Note: the PDK is modified. The flow below ran on IHP SG13G2 with a modified .lib file, in which the cells' delays, pin capacitances and power were randomly rescaled. The results are therefore not those of the original IHP SG13G2. The other PDK files (.lef, .gds, wire RC) are unchanged.

`src/rtl/imm_extend_pipe.sv`:
```
// imm_extend_pipe: pipelined immediate extender (sign/zero/upper/branch) with valid/ready and a skid entry
module imm_extend_pipe #(
    parameter int IN_W  = 16,
    parameter int OUT_W = 32
) (
    input  logic             clk,
    input  logic             reset_n,
    input  logic             flush,
    input  logic             in_valid,
    output logic             in_ready,
    input  logic [IN_W-1:0]  in_imm,
    input  logic [1:0]       in_mode,
    output logic             out_valid,
    input  logic             out_ready,
    output logic [OUT_W-1:0] out_data,
    output logic [1:0]       out_mode
);
    localparam int EXT_W = OUT_W - IN_W;

    logic [OUT_W-1:0] sext, zext, uext, bext, ext_data;
    logic             accept, out_free;
    logic             out_valid_q, out_valid_d, skid_valid_q, skid_valid_d;
    logic [OUT_W-1:0] out_data_q, out_data_d, skid_data_q, skid_data_d;
    logic [1:0]       out_mode_q, out_mode_d, skid_mode_q, skid_mode_d;

    // Extended value of the presented immediate in all four modes, then pick by mode
    always_comb begin
        sext     = {{EXT_W{in_imm[IN_W-1]}}, in_imm};
        zext     = {{EXT_W{1'b0}}, in_imm};
        uext     = {in_imm, {EXT_W{1'b0}}};
        bext     = {sext[OUT_W-3:0], 2'b00};
        ext_data = in_mode == 2'b00 ? sext :
                   in_mode == 2'b01 ? zext :
                   in_mode == 2'b10 ? uext : bext;
    end

    // Handshake: ready depends only on held state and flush, never on out_ready
    always_comb begin
        in_ready = !skid_valid_q && !flush;
        accept   = in_valid && in_ready;
        out_free = !out_valid_q || out_ready;
    end

    // Next state: skid drains first to keep FIFO order; new data lands in the skid only when the output is stalled
    always_comb begin
        out_valid_d  = out_valid_q;
        out_data_d   = out_data_q;
        out_mode_d   = out_mode_q;
        skid_valid_d = skid_valid_q;
        skid_data_d  = skid_data_q;
        skid_mode_d  = skid_mode_q;
        if (flush) begin
            out_valid_d  = 1'b0;
            skid_valid_d = 1'b0;
        end else if (out_free) begin
            out_valid_d = skid_valid_q || accept;
            if (skid_valid_q) begin
                out_data_d   = skid_data_q;
                out_mode_d   = skid_mode_q;
                skid_valid_d = 1'b0;
            end else if (accept) begin
                out_data_d = ext_data;
                out_mode_d = in_mode;
            end
        end else if (accept) begin
            skid_valid_d = 1'b1;
            skid_data_d  = ext_data;
            skid_mode_d  = in_mode;
        end
    end

    // Output and skid registers; reset drops every held entry immediately
    always_ff @(posedge clk or negedge reset_n) begin
        if (!reset_n) begin
            out_valid_q  <= 1'b0;
            out_data_q   <= '0;
            out_mode_q   <= '0;
            skid_valid_q <= 1'b0;
            skid_data_q  <= '0;
            skid_mode_q  <= '0;
        end else begin
            out_valid_q  <= out_valid_d;
            out_data_q   <= out_data_d;
            out_mode_q   <= out_mode_d;
            skid_valid_q <= skid_valid_d;
            skid_data_q  <= skid_data_d;
            skid_mode_q  <= skid_mode_d;
        end
    end

    assign out_valid = out_valid_q;
    assign out_data  = out_data_q;
    assign out_mode  = out_mode_q;
endmodule

```
`config.mk`:
```
export PLATFORM = ihp-sg13g2
export DESIGN_NAME = imm_extend_pipe
export DESIGN_NICKNAME = d
export VERILOG_FILES = /design/src/rtl/imm_extend_pipe.sv
export SDC_FILE = /design/constraint.sdc
export NUM_CORES = 1
export LEC_CHECK = 0
export ABC_AREA = 1
export BUFFER_PORTS_ARGS = -buffer_cell sg13g2_buf_2
export CORE_UTILIZATION = 62
export DETAILED_ROUTE_END_ITERATION = 8
export LIB_FILES = /design/modified/sg13g2_stdcell_typ_1p20V_25C.lib
export MAX_ROUTING_LAYER = Metal4
export PLACE_DENSITY_LB_ADDON = 0.08
export SYNTH_ARGS = -nofsm -noshare
export SYNTH_HDL_FRONTEND = slang
export SYNTH_SLANG_ARGS = --single-unit
```
`constraint.sdc`:
```
create_clock -name clk -period 1.2 [get_ports clk]
set_clock_uncertainty 0.05 [all_clocks]
set_input_delay 0.12 -clock clk [delete_from_list [all_inputs] [get_ports clk]]
set_output_delay 0.12 -clock clk [all_outputs]
set_load 0.02 [all_outputs]
```
`ihp-sg13g2_excerpts/config.mk`:
```
# From ihp-sg13g2/config.mk (excerpt)
# A value set with ?= is a default, which the design's own settings replace.
export DONT_USE_CELLS += \
sg13g2_lgcp_1 \
sg13g2_sighold \
sg13g2_slgcp_1 \
sg13g2_dfrbp_2
export IO_PLACER_V ?= Metal2
export IO_PLACER_H ?= Metal3
export MIN_ROUTING_LAYER    ?= Metal2
export MAX_ROUTING_LAYER    ?= Metal5
```
`ihp-sg13g2_excerpts/tech.lef`:
```
# From ihp-sg13g2/lef/sg13g2_tech.lef (excerpt)
LAYER Metal2
  TYPE ROUTING ;
  DIRECTION VERTICAL ;
  PITCH 0.48 ;
  WIDTH 0.20 ;
END Metal2
LAYER Metal3
  TYPE ROUTING ;
  DIRECTION HORIZONTAL ;
  PITCH 0.42 ;
  WIDTH 0.20 ;
END Metal3
LAYER Metal4
  TYPE ROUTING ;
  DIRECTION VERTICAL ;
  PITCH 0.48 ;
  WIDTH 0.20 ;
END Metal4
LAYER Metal5
  TYPE ROUTING ;
  DIRECTION HORIZONTAL ;
  PITCH 0.42 ;
  WIDTH 0.20 ;
END Metal5
# From ihp-sg13g2/lef/sg13g2_stdcell.lef (excerpt)
SITE CoreSite
  CLASS CORE ;
  SIZE 0.48 BY 3.78 ;
END CoreSite
```
`ihp-sg13g2_excerpts/setRC.tcl`:
```
# From ihp-sg13g2/setRC.tcl (excerpt)
# Resistance in kohm and capacitance in pF, per um of wire. Final timing uses extracted values instead.
set_layer_rc -layer Metal2 -resistance 2.53519E-03 -capacitance 1.69121E-04
set_layer_rc -layer Metal3 -resistance 1.54329E-03 -capacitance 1.82832E-04
set_layer_rc -layer Metal4 -resistance 6.31424E-04 -capacitance 1.66454E-04
set_layer_rc -layer Metal5 -resistance 6.84051E-04 -capacitance 8.57431E-05
set_wire_rc -signal -resistance 2.07259E-03 -capacitance 1.73072E-04
set_wire_rc -clock -resistance 2.48603E-03 -capacitance 1.44812E-04
```
`ihp-sg13g2_excerpts/modified/cells.lib`:
```
/* modified .lib: these are not the original PDK's values */
/* Excerpt of the modified library that the flow read. Cells: for some kinds of gate, the type with
   the most instances after synthesis of run 1. Some cells of the worst setup path after synthesis
   of run 1 are included. Delay tables are given for some arcs of that path, cut to the rows and
   columns near its slews and loads. Further tables are examples, with their first few index points
   only. Other cells, attributes and tables are omitted. */
/* /design/modified/sg13g2_stdcell_typ_1p20V_25C.lib (modified) */
library (sg13g2_stdcell_typ_1p20V_25C) {
  delay_model : table_lookup;
  capacitive_load_unit (1,pf);
  leakage_power_unit : "1pW";
  time_unit : "1ns";
  voltage_unit : "1V";
  nom_voltage : 1.2;
  power_lut_template (POWER_7x7ds1) {
    variable_1 : input_transition_time;
    variable_2 : total_output_net_capacitance;
  }
  lu_table_template (TIMING_DELAY_7x7ds1) {
    variable_1 : input_net_transition;
    variable_2 : total_output_net_capacitance;
  }
  power_lut_template (passive_POWER_7x1ds1) {
    variable_1 : input_transition_time;
  }
  cell (sg13g2_a21oi_1) {
    area : 9.072;
    cell_leakage_power : 62.9624;
    pin (Y) {
      direction : "output";
      function : "!((A1*A2)+B1)";
      timing () {
        related_pin : "A1";
        timing_sense : negative_unate;
        timing_type : combinational;
        cell_rise (TIMING_DELAY_7x7ds1) {
          index_1 ("0.0186, 0.0966, 0.174");
          index_2 ("0.001, 0.0234, 0.039");
          values ( \
            "0.0469102, 0.178703, 0.268736", \
            "0.0726478, 0.211162, 0.301619", \
            "0.0867366, 0.238452, 0.33006" \
          );
        }
      }
    }
    pin (A1) {
      direction : "input";
      capacitance : 0.00265225;
    }
    pin (A2) {
      direction : "input";
      capacitance : 0.00268355;
    }
    pin (B1) {
      direction : "input";
      capacitance : 0.0025329;
    }
  }
  cell (sg13g2_and2_1) {
    area : 9.072;
    cell_leakage_power : 92.1987;
    pin (X) {
      direction : "output";
      function : "(A*B)";
      timing () {
        related_pin : "A";
        timing_sense : positive_unate;
        timing_type : combinational;
        cell_rise (TIMING_DELAY_7x7ds1) {
          index_1 ("0.0186, 0.0966");
          index_2 ("0.001, 0.0234");
          values ( \
            "0.0464082, 0.0945574", \
            "0.068941, 0.117772" \
          );
        }
      }
    }
    pin (A) {
      direction : "input";
      capacitance : 0.00335618;
    }
    pin (B) {
      direction : "input";
      capacitance : 0.00334768;
    }
  }
  cell (sg13g2_buf_16) {
    area : 45.36;
    pin (X) {
      direction : "output";
      function : "A";
      timing () {
        related_pin : "A";
        timing_sense : positive_unate;
        timing_type : combinational;
        cell_fall (TIMING_DELAY_7x7ds1) {
          index_1 ("0.0186, 0.0966");
          index_2 ("0.001, 0.3744");
          values ( \
            "0.0403987, 0.0829184", \
            "0.0641005, 0.107448" \
          );
        }
      }
    }
    pin (A) {
      direction : "input";
      capacitance : 0.0161974;
    }
  }
  cell (sg13g2_buf_8) {
    area : 23.5872;
    cell_leakage_power : 519.518;
    pin (X) {
      direction : "output";
      function : "A";
      internal_power () {
        related_pin : "A";
        rise_power (POWER_7x7ds1) {
          index_1 ("0.0186, 0.0966, 0.174");
          index_2 ("0.001, 0.1872, 0.312");
          values ( \
            "0.0380132, 0.0423607, 0.0425806", \
            "0.0372644, 0.0402727, 0.0413129", \
            "0.0377323, 0.0396431, 0.0398806" \
          );
        }
      }
    }
    pin (A) {
      direction : "input";
      capacitance : 0.00813749;
    }
  }
  cell (sg13g2_dfrbpq_1) {
    area : 48.9888;
    cell_leakage_power : 505.411;
    pin (Q) {
      direction : "output";
      function : "IQ";
      timing () {
        related_pin : "CLK";
        timing_sense : non_unate;
        timing_type : rising_edge;
        cell_fall (TIMING_DELAY_7x7ds1) {
          index_1 ("0.0186, 0.0966");
          index_2 ("0.001, 0.0234");
          values ( \
            "0.132685, 0.179841", \
            "0.165029, 0.212294" \
          );
        }
      }
    }
    pin (CLK) {
      direction : "input";
      capacitance : 0.00249271;
      internal_power () {
        rise_power (passive_POWER_7x1ds1) {
          index_1 ("0.0186, 0.0966");
          values ( \
            "0.00994212, 0.00959445" \
          );
        }
      }
    }
    pin (D) {
      direction : "input";
      capacitance : 0.00127766;
    }
    pin (RESET_B) {
      direction : "input";
      capacitance : 0.00457799;
    }
    ff (IQ,IQN) {
      clear : "RESET_B'";
      clocked_on : "CLK";
      next_state : "D";
    }
  }
  cell (sg13g2_inv_1) {
    area : 5.4432;
    cell_leakage_power : 34.6518;
    pin (Y) {
      direction : "output";
      function : "!(A)";
    }
    pin (A) {
      direction : "input";
      capacitance : 0.0028101;
    }
  }
  cell (sg13g2_inv_8) {
    area : 18.144;
    pin (Y) {
      direction : "output";
      function : "!(A)";
      timing () {
        related_pin : "A";
        timing_sense : negative_unate;
        timing_type : combinational;
        cell_rise (TIMING_DELAY_7x7ds1) {
          index_1 ("0.0186, 0.0966");
          index_2 ("0.001, 0.1872");
          values ( \
            "0.0155151, 0.0803965", \
            "0.0285471, 0.120664" \
          );
        }
      }
    }
    pin (A) {
      direction : "input";
      capacitance : 0.0220017;
    }
  }
  cell (sg13g2_nand2_1) {
    area : 7.2576;
    cell_leakage_power : 88.5577;
    pin (Y) {
      direction : "output";
      function : "!(A*B)";
      timing () {
        related_pin : "B";
        timing_sense : negative_unate;
        timing_type : combinational;
        cell_fall (TIMING_DELAY_7x7ds1) {
          index_1 ("0.0186, 0.0966, 0.174");
          index_2 ("0.001, 0.0234");
          values ( \
            "0.0252438, 0.092286", \
            "0.04298, 0.118843", \
            "0.0532593, 0.141378" \
          );
        }
      }
      internal_power () {
        related_pin : "B";
        rise_power (POWER_7x7ds1) {
          index_1 ("0.0186, 0.0966");
          index_2 ("0.001, 0.0234, 0.039");
          values ( \
            "0.0020716, 0.00222829, 0.00220208", \
            "0.00190959, 0.00208372, 0.00208924" \
          );
        }
      }
    }
    pin (A) {
      direction : "input";
      capacitance : 0.00375171;
    }
    pin (B) {
      direction : "input";
      capacitance : 0.00387156;
    }
  }
  cell (sg13g2_nand3_1) {
    area : 9.072;
    pin (Y) {
      direction : "output";
      function : "!(A*B*C)";
      timing () {
        related_pin : "C";
        timing_sense : negative_unate;
        timing_type : combinational;
        cell_fall (TIMING_DELAY_7x7ds1) {
          index_1 ("0.0966, 0.174");
          index_2 ("0.001, 0.0234");
          values ( \
            "0.0596829, 0.161109", \
            "0.0719201, 0.180132" \
          );
        }
      }
    }
    pin (A) {
      direction : "input";
      capacitance : 0.0037437;
    }
    pin (B) {
      direction : "input";
      capacitance : 0.00391234;
    }
    pin (C) {
      direction : "input";
      capacitance : 0.00387292;
    }
  }
  cell (sg13g2_nor2_1) {
    area : 7.2576;
    cell_leakage_power : 57.2172;
    pin (Y) {
      direction : "output";
      function : "!(A+B)";
    }
    pin (A) {
      direction : "input";
      capacitance : 0.00294946;
    }
    pin (B) {
      direction : "input";
      capacitance : 0.00283149;
    }
  }
  cell (sg13g2_nor2_2) {
    area : 10.8864;
    pin (Y) {
      direction : "output";
      function : "!(A+B)";
      timing () {
        related_pin : "A";
        timing_sense : negative_unate;
        timing_type : combinational;
        cell_rise (TIMING_DELAY_7x7ds1) {
          index_1 ("0.0186, 0.0966");
          index_2 ("0.001, 0.0234, 0.039");
          values ( \
            "0.0350612, 0.0945207, 0.134888", \
            "0.055828, 0.121839, 0.162915" \
          );
        }
      }
    }
    pin (A) {
      direction : "input";
      capacitance : 0.00562922;
    }
    pin (B) {
      direction : "input";
      capacitance : 0.00543619;
    }
  }
  cell (sg13g2_o21ai_1) {
    area : 9.072;
    cell_leakage_power : 100.046;
    pin (Y) {
      direction : "output";
      function : "!((A1+A2)*B1)";
      timing () {
        related_pin : "A1";
        timing_sense : negative_unate;
        timing_type : combinational;
        cell_rise (TIMING_DELAY_7x7ds1) {
          index_1 ("0.0186, 0.0966, 0.174");
          index_2 ("0.001, 0.0234");
          values ( \
            "0.0588205, 0.196792", \
            "0.0839065, 0.225308", \
            "0.100218, 0.249713" \
          );
        }
      }
    }
    pin (A1) {
      direction : "input";
      capacitance : 0.0043493;
    }
    pin (A2) {
      direction : "input";
      capacitance : 0.00430937;
    }
    pin (B1) {
      direction : "input";
      capacitance : 0.00414042;
    }
  }
}
```
The following results are with the modified .lib, not the original.
* The excerpt's cells in the synthesized netlist of run 1 *
instances and area
  cell type                     number  area (µm²)
  nand2_1                       224     1625.7
  dfrbpq_1                      70      3429.2
  nand3_1                       46      417.3
  nor2_1                        38      275.8
  inv_1                         19      103.4
  buf_8                         15      353.8
  nor2_2                        12      130.6
  a21oi_1                       12      108.9
  o21ai_1                       11      99.8
  and2_1                        4       36.3
  inv_8                         3       54.4
  buf_16                        1       45.4
  types not in the excerpt (7)  25      266.7
  total                         480     6947.3

* Cell delays on the worst setup path before layout of run 1 *
No wires, ideal clock.

launch
  path type = reg2reg
  clock arrival at the launching flip-flop = 0.0000 ns

arc by arc
  cell type  arc       transitions   input slew (ns)  fanout  load capacitance (pF)  cell delay (ns)
  dfrbpq_1   CLK -> Q  rise -> fall  0.0000           2       0.0189                 0.1626
  buf_16     A -> X    fall -> fall  0.0566           10      0.0394                 0.0564
  nor2_2     A -> Y    fall -> rise  0.0157           2       0.0240                 0.0952
  nand3_1    C -> Y    rise -> fall  0.1024           1       0.0034                 0.0714
  buf_4      A -> X    fall -> fall  0.0425           9       0.0653                 0.0760
  inv_8      A -> Y    fall -> rise  0.0406           6       0.0284                 0.0299
  buf_8      A -> X    rise -> rise  0.0246           10      0.0402                 0.0475
  nand2_1    B -> Y    rise -> fall  0.0215           1       0.0037                 0.0340
  nand2_1    A -> Y    fall -> rise  0.0248           1       0.0013                 0.0181

end of the path
  arrival = 0.5910 ns
  data required time = 1.0521 ns
  slack = 0.4611 ns

The following results are with the modified .lib, not the original.
==> impl_metrics.json, run 1 <==
{
  "outcome": "finished with violations",
  "failed_checks": "fanout limit",
  "cts.repair.resized": 0,
  "cp_common_cell": "nand2_1",
  "cts_hold_buffers": 0,
  "grt_pass1_vias": 3284,
  "synth_fp_nets": 503,
  "drv_fanout": 1,
  "die-area_mm2": 0.0198,
  "cts_buffers": 17,
  "maxCapViolCount": 0,
  "setup_viol": 0,
  "grt_use_total": 0.130,
  "cts_tree": "done",
  "crit_fanout": 8,
  "max_slew_margin": 0.910,
  "area_growth_pct": 12.4,
  "nWellTaps": 0,
  "die_w_um": 141,
  "synth-simple-area-share": 0.365,
  "viasPerCell": 5.57,
  "nets": 604,
  "synthXorXnorAreaFrac": 0,
  "fin_tns_setup_ns": 0,
  "synth.area.mux_share": 0,
  "antenna_found_initial": 0,
  "yosysSeqAreaShare": 0.494,
  "multi_input_area_mm2": 0.00280,
  "critical-path-slowest-cell": "dfrbpq_1",
  "syn_avg_cell_area_um2": 14.5,
  "cts_setup_buffers": 0,
  "vias": 3281,
  "hpwlAfterDp_um": 10200,
  "ys_ff_latch": 70,
  "synth-compound-area-share": 0.0384,
  "crit_path_start_kind": "register",
  "power_leakage_nw": 184,
  "wirelength_um": 12900,
  "cp_cell_sequence": "nor2_1, nor2_1, nand2_1, buf_2, buf_2, buf_1, nand2_1, nand2_1",
  "grt_pass1_wl_um": 20600,
  "total_power_mw": 6.24,
  "drive_above_1_share": 0.190,
  "gp_congestion": 0.595,
  "vdd_drop_max_v": 0.0100,
  "grt_max_degree": 17,
  "antennaDiodeCount": 0,
  "initial_core_util": 0.648,
  "fillers": 532,
  "cts.path.max_buffers": 2,
  "crit_type": "reg -> reg",
  "hold_class": "in -> async",
  "grt_overflow": 0,
  "seqCellArea_mm2": 0.00343,
  "crit_required_ns": 1.25,
  "rsz0062_at_grt": "no",
  "period_minus_slack_ns": 1.00,
  "synth_comb_area_leader": "simple AND/OR/NAND/NOR gates",
  "clock_latency_ns": 0.20,
  "rows": 27,
  "drt-initial-drc-count": 202,
  "wl_per_cell_um": 21.9,
  "drt-pass1-iter-count": 4,
  "setup.worst_path.end_class": "register",
  "cts_max_level": 4,
  "io_pins": 59,
  "cp.arrival_ns": 1.05,
  "numPortBuffers": 58,
  "netlist_instances": 480,
  "drc": 0,
  "synth_area_mm2": 0.00695,
  "period_share": 0.835,
  "ys_types": 19,
  "yosys_warnings": 1,
  "final_cell_mix": "224 x nand2_1, 71 x buf_2, 70 x dfrbpq_1",
  "tightest_slew_ns": 0.225,
  "clock_sinks": 70,
  "path_clk_slew_ns": 0.02,
  "p_per_area_mw_per_mm2": 799,
  "layout_commonest_cell": "nand2_1",
  "antenna_left": 0,
  "dp_cells": 562,
  "final_cells": 589,
  "dieHeight_um": 141,
  "cts-root-buf": "buf_4",
  "drv_slew": 0,
  "fmax_ghz": 0.998,
  "core_area_mm2": 0.0107,
  "max_stage_delay_ns": 0.21,
  "finalHoldViolCount": 0
}
## layer usage
| metal | vias up | wire length, µm | global-route usage |
|---|---|---|---|
| Metal3 | 92 | 5570 | 0.143 |
| Metal5 | - | 0 | - |
| Metal2 | 1436 | 6880 | 0.239 |
| Metal4 | 0 | 453 | 0.00305 |
| Metal1 | 1753 | - | - |
## logic make-up after synthesis
group	Yosys count
and+or+nand+nor	329
DFF	70
buffers and inverters	54
AOI/OAI and AO/OA	27
## metrics by stage
step / utilization / setup WS [ns] / hold slack [ns] / area [µm²]
floorplan: - / 0.461 / 0.153 / 6950
global placement: 0.683 / 0.252 / 0.179 / 7330
detailed placement: 0.683 / 0.195 / 0.180 / 7330
CTS: 0.728 / 0.197 / 0.0209 / 7810
global route: 0.728 / 0.102 / 0.00595 / 7810
finish: 0.728 / 0.198 / 0.0249 / 7810
## critical path: cells and delay by family, from the launching register on
family	cells	cell delay [ns]
DFF	1	0.21
and+or+nand+nor	5	0.38
buffers and inverters	3	0.27
## state kept, by name, summed over array words and instances, names as in the netlist
name,count
skid_data_q,32
out_mode,2
out_data,32
skid_valid_q,1
out_valid,1
skid_mode_q,2
## worst paths after layout
path | slack (ns) | startpoint | end | cells past startpoint
worst max register to register | 0.20 | skid_valid_q | out_data[15] | 8
worst min register to register | 0.19 | out_data[3] | out_data[3] | 2
worst min-delay path | 0.02 | reset_n | out_data[30] | 1
min in group clk | 0.03 | flush | skid_valid_q | 3
worst max-delay path | 0.20 | skid_valid_q | out_data[15] | 8
max in group asynchronous | 0.79 | reset_n | skid_data_q[8] | 3
## layout make-up
| cell class | instances | share of cell area |
|---|---|---|
| clock buffer | 27 | 0.0618 |
| inverter | 26 | 0.0239 |
| sequential | 70 | 0.439 |
| timing repair buffer | 110 | 0.116 |
| multi-input combinational | 356 | 0.359 |
## cells in the mapped netlist
master	n	share of area
nand2_1	224	0.23
dfrbpq_1	70	0.49
nand3_1	46	0.060
nor2_1	38	0.040
inv_1	19	0.015
buf_8	15	0.051
a21oi_1	12	0.016
nor2_2	12	0.019
o21ai_1	11	0.014
buf_4	5	0.010
a21oi_2	4	0.0084
and2_1	4	0.0052
buf_2	4	0.0052
inv_2	4	0.0042
nand2b_1	4	0.0052
buf_1	3	0.0031
inv_8	3	0.0078
buf_16	1	0.0065
nor2b_2	1	0.0018
## where the power goes
group | internal [mW] | switching [mW]
combinational | 0.359 | 0.542
sequential | 3.40 | 0.145
clock | 1.19 | 0.611
Power figures use the tool's default switching activity.
==> run 2, diff against run 1 <==
--- a/config.mk
+++ b/config.mk
@@ -7,7 +7,7 @@
 export LEC_CHECK = 0
 export ABC_AREA = 1
 export BUFFER_PORTS_ARGS = -buffer_cell sg13g2_buf_2
-export CORE_UTILIZATION = 62
+export CORE_UTILIZATION = 52
 export DETAILED_ROUTE_END_ITERATION = 8
 export LIB_FILES = /design/modified/sg13g2_stdcell_typ_1p20V_25C.lib
 export MAX_ROUTING_LAYER = Metal4
==> constraint.sdc (replaced) <==
create_clock -name clk -period 0.9 [get_ports clk]
set_clock_uncertainty 0.05 [all_clocks]
set_input_delay 0.09 -clock clk [delete_from_list [all_inputs] [get_ports clk]]
set_output_delay 0.09 -clock clk [all_outputs]
set_load 0.02 [all_outputs]
The following results are with the modified .lib, not the original.
==> run 2 against run 1 <==
Clock power rose by 33%. Critical path depth down 2. Flip-flop and latch count is the same. Sequential share of layout area fell by 0.95 points. Largest power group unchanged. Worst hold slack got worse by 0.015 ns. Wire length increased by 1.7%. The run still ends with fanout limit unresolved. Combinational power rose by 35%. Cell area grew 2.2%. Non-clock buffer count rose by 9. Global-route usage decreased by 1.5 points. Core utilization is 12 points lower. Count of clock-buffer cells in the layout stayed put.
==> impl_metrics.json, run 2 (synthesized netlist as in run 1, its figures left out) <==
{
  "rows": 30,
  "max_stage_delay_ns": 0.15,
  "vdd_drop_max_v": 0.0313,
  "grt_max_degree": 17,
  "crit_fanout": 8,
  "period_share": 0.890,
  "antennaDiodeCount": 0,
  "drv_fanout": 1,
  "hpwlAfterDp_um": 10500,
  "max_slew_margin": 0.942,
  "finalHoldViolCount": 0,
  "nWellTaps": 0,
  "gp_congestion": 0.583,
  "tightest_slew_ns": 0.145,
  "clock_latency_ns": 0.20,
  "rsz0062_at_grt": "no",
  "core_area_mm2": 0.0131,
  "power_leakage_nw": 284,
  "path_delay_family": "simple AND/OR/NAND/NOR gates",
  "cts.path.max_buffers": 2,
  "critical-path-slowest-cell": "dfrbpq_1",
  "period_minus_slack_ns": 0.801,
  "layout_commonest_cell": "nand2_1",
  "failed_checks": "fanout limit",
  "crit_path_start_kind": "register",
  "drt-initial-drc-count": 121,
  "clock_sinks": 70,
  "cts_setup_buffers": 0,
  "die_w_um": 151,
  "dieHeight_um": 151,
  "cts_max_level": 4,
  "fmax_ghz": 1.25,
  "drt-pass1-iter-count": 4,
  "p_per_area_mw_per_mm2": 1040,
  "viasPerCell": 5.37,
  "wirelength_um": 13100,
  "grt_pass1_wl_um": 21000,
  "maxCapViolCount": 0,
  "numPortBuffers": 58,
  "io_pins": 59,
  "fin_tns_setup_ns": 0,
  "drc": 0,
  "die-area_mm2": 0.0227,
  "fillers": 723,
  "drive_above_1_share": 0.214,
  "cts_buffers": 17,
  "total_power_mw": 8.34,
  "area_growth_pct": 14.9,
  "setup_viol": 0,
  "antenna_found_initial": 0,
  "cp.arrival_ns": 0.84,
  "setup.worst_path.end_class": "register",
  "grt_use_total": 0.115,
  "initial_core_util": 0.532,
  "drv_slew": 0,
  "path_clk_slew_ns": 0.02,
  "grt_pass1_vias": 3356,
  "crit_type": "reg -> reg",
  "grt_overflow": 0,
  "final_cell_mix": "224 x nand2_1, 81 x buf_2, 70 x dfrbpq_1",
  "cts_tree": "done",
  "antenna_left": 0,
  "nets": 613,
  "hold_class": "in -> async",
  "cp_cell_sequence": "nor2b_2, nand3_1, buf_8, buf_4, buf_2, a21oi_1",
  "crit_required_ns": 0.94,
  "outcome": "finished with violations",
  "cts-root-buf": "buf_4",
  "path_buf_inv": 3,
  "wl_per_cell_um": 21.9,
  "vias": 3212
}
==> run 2: changes by cell type in the layout (fill, tap and decap cells not counted) <==
| cell | change |
|---|---|
| buf_4 | +2 |
| buf_1 | -8 |
| buf_2 | +10 |
| dlygate4sd3_1 | +1 |
| buf_8 | +4 |
==> run 2: stage by stage <==
stage,util,worst slack [ns],hold WS (ns),std cells,instance area (µm²)
2_1_floorplan,-,0.161,0.123,480,6950
3_3_place_gp,0.573,0.118,0.180,570,7480
3_5_place_dp,0.573,0.100,0.181,570,7480
4_1_cts,0.611,0.0934,0.00327,598,7980
5_1_grt,0.611,0.0379,0.000126,598,7980
6_report,0.611,0.0990,0.00959,598,7980
==> run 2: final timing paths <==
kind	startpoint	end	slack, ns	cells after the start
worst min-delay path	reset_n	out_data[25]	0.01	1
worst min register to register	out_data[5]	out_data[5]	0.19	2
min in group clk	out_ready	skid_valid_q	0.01	4
worst max-delay path	out_valid	skid_data_q[12]	0.1	6
worst max register to register	out_valid	skid_data_q[12]	0.1	6
max in group asynchronous	reset_n	skid_data_q[5]	0.53	3
==> run 2: cell type report <==
class / count / area (µm²) / share of cell area
Inverter: 26 / 187 / 0.0234
Multi-Input combinational cell: 356 / 2800 / 0.351
Clock buffer: 27 / 483 / 0.0605
Sequential cell: 70 / 3430 / 0.430
Timing Repair Buffer: 119 / 1080 / 0.135
==> run 2: where the power goes <==
group | switching (mW) | internal (mW)
Clock | 0.812 | 1.58
Combinational | 0.714 | 0.504
Sequential | 0.195 | 4.53
Total | 1.72 | 6.61
==> run 2: timing repair <==
action                    in CTS  in global routing
gates resized for setup        0                  0
hold buffers                   1                  0
hold endpoints to repair       1                  0
==> run 2: layer usage <==
layer / GRT usage / share of wire / routed length (µm) / up-vias
Metal4: 0 / 0.023 / 306 / 0
Metal1: - / - / - / 1773
Metal5: - / 0 / 0 / -
Metal2: 0.211 / 0.53 / 7010 / 1397
Metal3: 0.129 / 0.44 / 5800 / 42
==> run 3, diff against run 2 <==
--- a/config.mk
+++ b/config.mk
@@ -7,7 +7,7 @@
 export LEC_CHECK = 0
 export ABC_AREA = 1
 export BUFFER_PORTS_ARGS = -buffer_cell sg13g2_buf_2
-export CORE_UTILIZATION = 52
+export CORE_UTILIZATION = 58
 export DETAILED_ROUTE_END_ITERATION = 8
 export LIB_FILES = /design/modified/sg13g2_stdcell_typ_1p20V_25C.lib
 export MAX_ROUTING_LAYER = Metal4
==> constraint.sdc (replaced) <==
create_clock -name clk -period 0.8 [get_ports clk]
set_clock_uncertainty 0.05 [all_clocks]
set_input_delay 0.08 -clock clk [delete_from_list [all_inputs] [get_ports clk]]
set_output_delay 0.08 -clock clk [all_outputs]
set_load 0.02 [all_outputs]
The following results are with the modified .lib, not the original.
==> run 3 against run 2 <==
The flow still finishes with violations (fanout limit). Count of clock-buffer cells in the layout did not move. Wire length rose by 0.56%. Core utilization rose by 11 points. Setup slack got worse by 0.060 ns. Non-clock buffer count rose by 10. Flip-flop and latch count did not move.
==> impl_metrics.json, run 3 (synthesized netlist as in run 1, its figures left out) <==
{
  "outcome": "finished with violations",
  "failed_checks": "fanout limit",
  "viasPerCell": 5.51,
  "max_slew_margin": 0.945,
  "drv_fanout": 1,
  "final_cell_mix": "222 x nand2_1, 87 x buf_2, 69 x dfrbpq_1",
  "power_leakage_nw": 209,
  "nets": 623,
  "setup.worst_path.end_class": "register",
  "grt_pass1_vias": 3379,
  "area_growth_pct": 19.1,
  "drt-initial-drc-count": 142,
  "vdd_drop_max_v": 0.0168,
  "period_share": 0.951,
  "cts_max_level": 4,
  "cp.arrival_ns": 0.81,
  "drt-pass1-iter-count": 4,
  "fmax_ghz": 1.31,
  "antenna_found_initial": 0,
  "finalHoldViolCount": 0,
  "crit_path_start_kind": "register",
  "die-area_mm2": 0.0209,
  "final_cells": 608,
  "cts_tree": "done",
  "nWellTaps": 0,
  "rows": 28,
  "numPortBuffers": 58,
  "period_minus_slack_ns": 0.761,
  "clock_latency_ns": 0.20,
  "vias": 3351,
  "grt_overflow": 0,
  "p_per_area_mw_per_mm2": 1140,
  "total_power_mw": 9.44,
  "antennaDiodeCount": 0,
  "stdcell_area_mm2": 0.00828,
  "gp_congestion": 0.622,
  "dieHeight_um": 144,
  "post-route-util": 0.718,
  "grt_use_total": 0.124,
  "drive_above_1_share": 0.250,
  "dp_cells": 567,
  "core_area_mm2": 0.0115,
  "pre_cts_ws_ns": 0.0239,
  "holdWs_ns": 0.0336,
  "grt_pass1_wl_um": 21300,
  "wl_per_cell_um": 21.7,
  "cts-root-buf": "buf_4",
  "tightest_slew_ns": 0.137,
  "wirelength_um": 13200,
  "crit_required_ns": 0.84,
  "initial_core_util": 0.602,
  "crit_fanout": 3,
  "die_w_um": 144,
  "antenna_left": 0,
  "cts.path.max_buffers": 2,
  "maxCapViolCount": 0,
  "drc": 0,
  "fin_tns_setup_ns": 0,
  "hold_class": "in -> reg",
  "setup_viol": 0,
  "cts_buffers": 17,
  "clock_sinks": 70,
  "fin_ws_ns": 0.0391,
  "crit_type": "reg -> reg",
  "hpwlAfterDp_um": 10200,
  "placed_area_mm2": 0.00760,
  "path_clk_slew_ns": 0.02,
  "grt_max_degree": 17,
  "layout_commonest_cell": "nand2_1",
  "drv_slew": 0,
  "io_pins": 59
}
run 3: final timing paths:
path | start | to | slack [ns] | cells after the start
worst max register to register | out_valid | skid_valid_q | 0.04 | 4
max in group asynchronous | reset_n | out_data[11] | 0.22 | 4
worst max-delay path | out_valid | skid_valid_q | 0.04 | 4
min in group asynchronous | reset_n | out_data[21] | 0.23 | 2
worst min register to register | out_data[18] | out_data[18] | 0.18 | 2
worst min-delay path | in_mode[0] | skid_mode_q[0] | 0.03 | 3
run 3: layer usage:
metal	track usage	vias to the layer above	wire, µm
Metal5	-	-	0
Metal4	0	0	316
Metal3	0.134	69	5530
Metal2	0.234	1486	7340
Metal1	-	1796	-
run 3: area by class of cell:
cell class                 count  area (µm²)
fill                         563        3260
clock buffer                  27         483
sequential                    70        3430
timing repair buffer         129        1350
inverter                      26         191
multi-input combinational    356        2820
run 3: worst max-delay path: stages (launching register included):
cell and delay [ns]:
dfrbpq_1 0.15, nor2b_2 0.11, nand2b_1 0.05, dlygate4sd3_1 0.26, nor2_1 0.04
run 3: what timing repair did:
| item | CTS | global route |
|---|---|---|
| hold buffers | 4 | 0 |
| setup buffers | 0 | 10 |
| gates resized for setup | 0 | 17 |
| setup endpoints to repair | 0 | 52 |
| endpoints found under the hold margin | 5 | 0 |
run 3: report_power, final:
part           total, mW  internal (mW)  switching (mW)
clock network       2.70           1.78           0.919
registers           5.31           5.09           0.218
logic               1.43          0.607           0.819
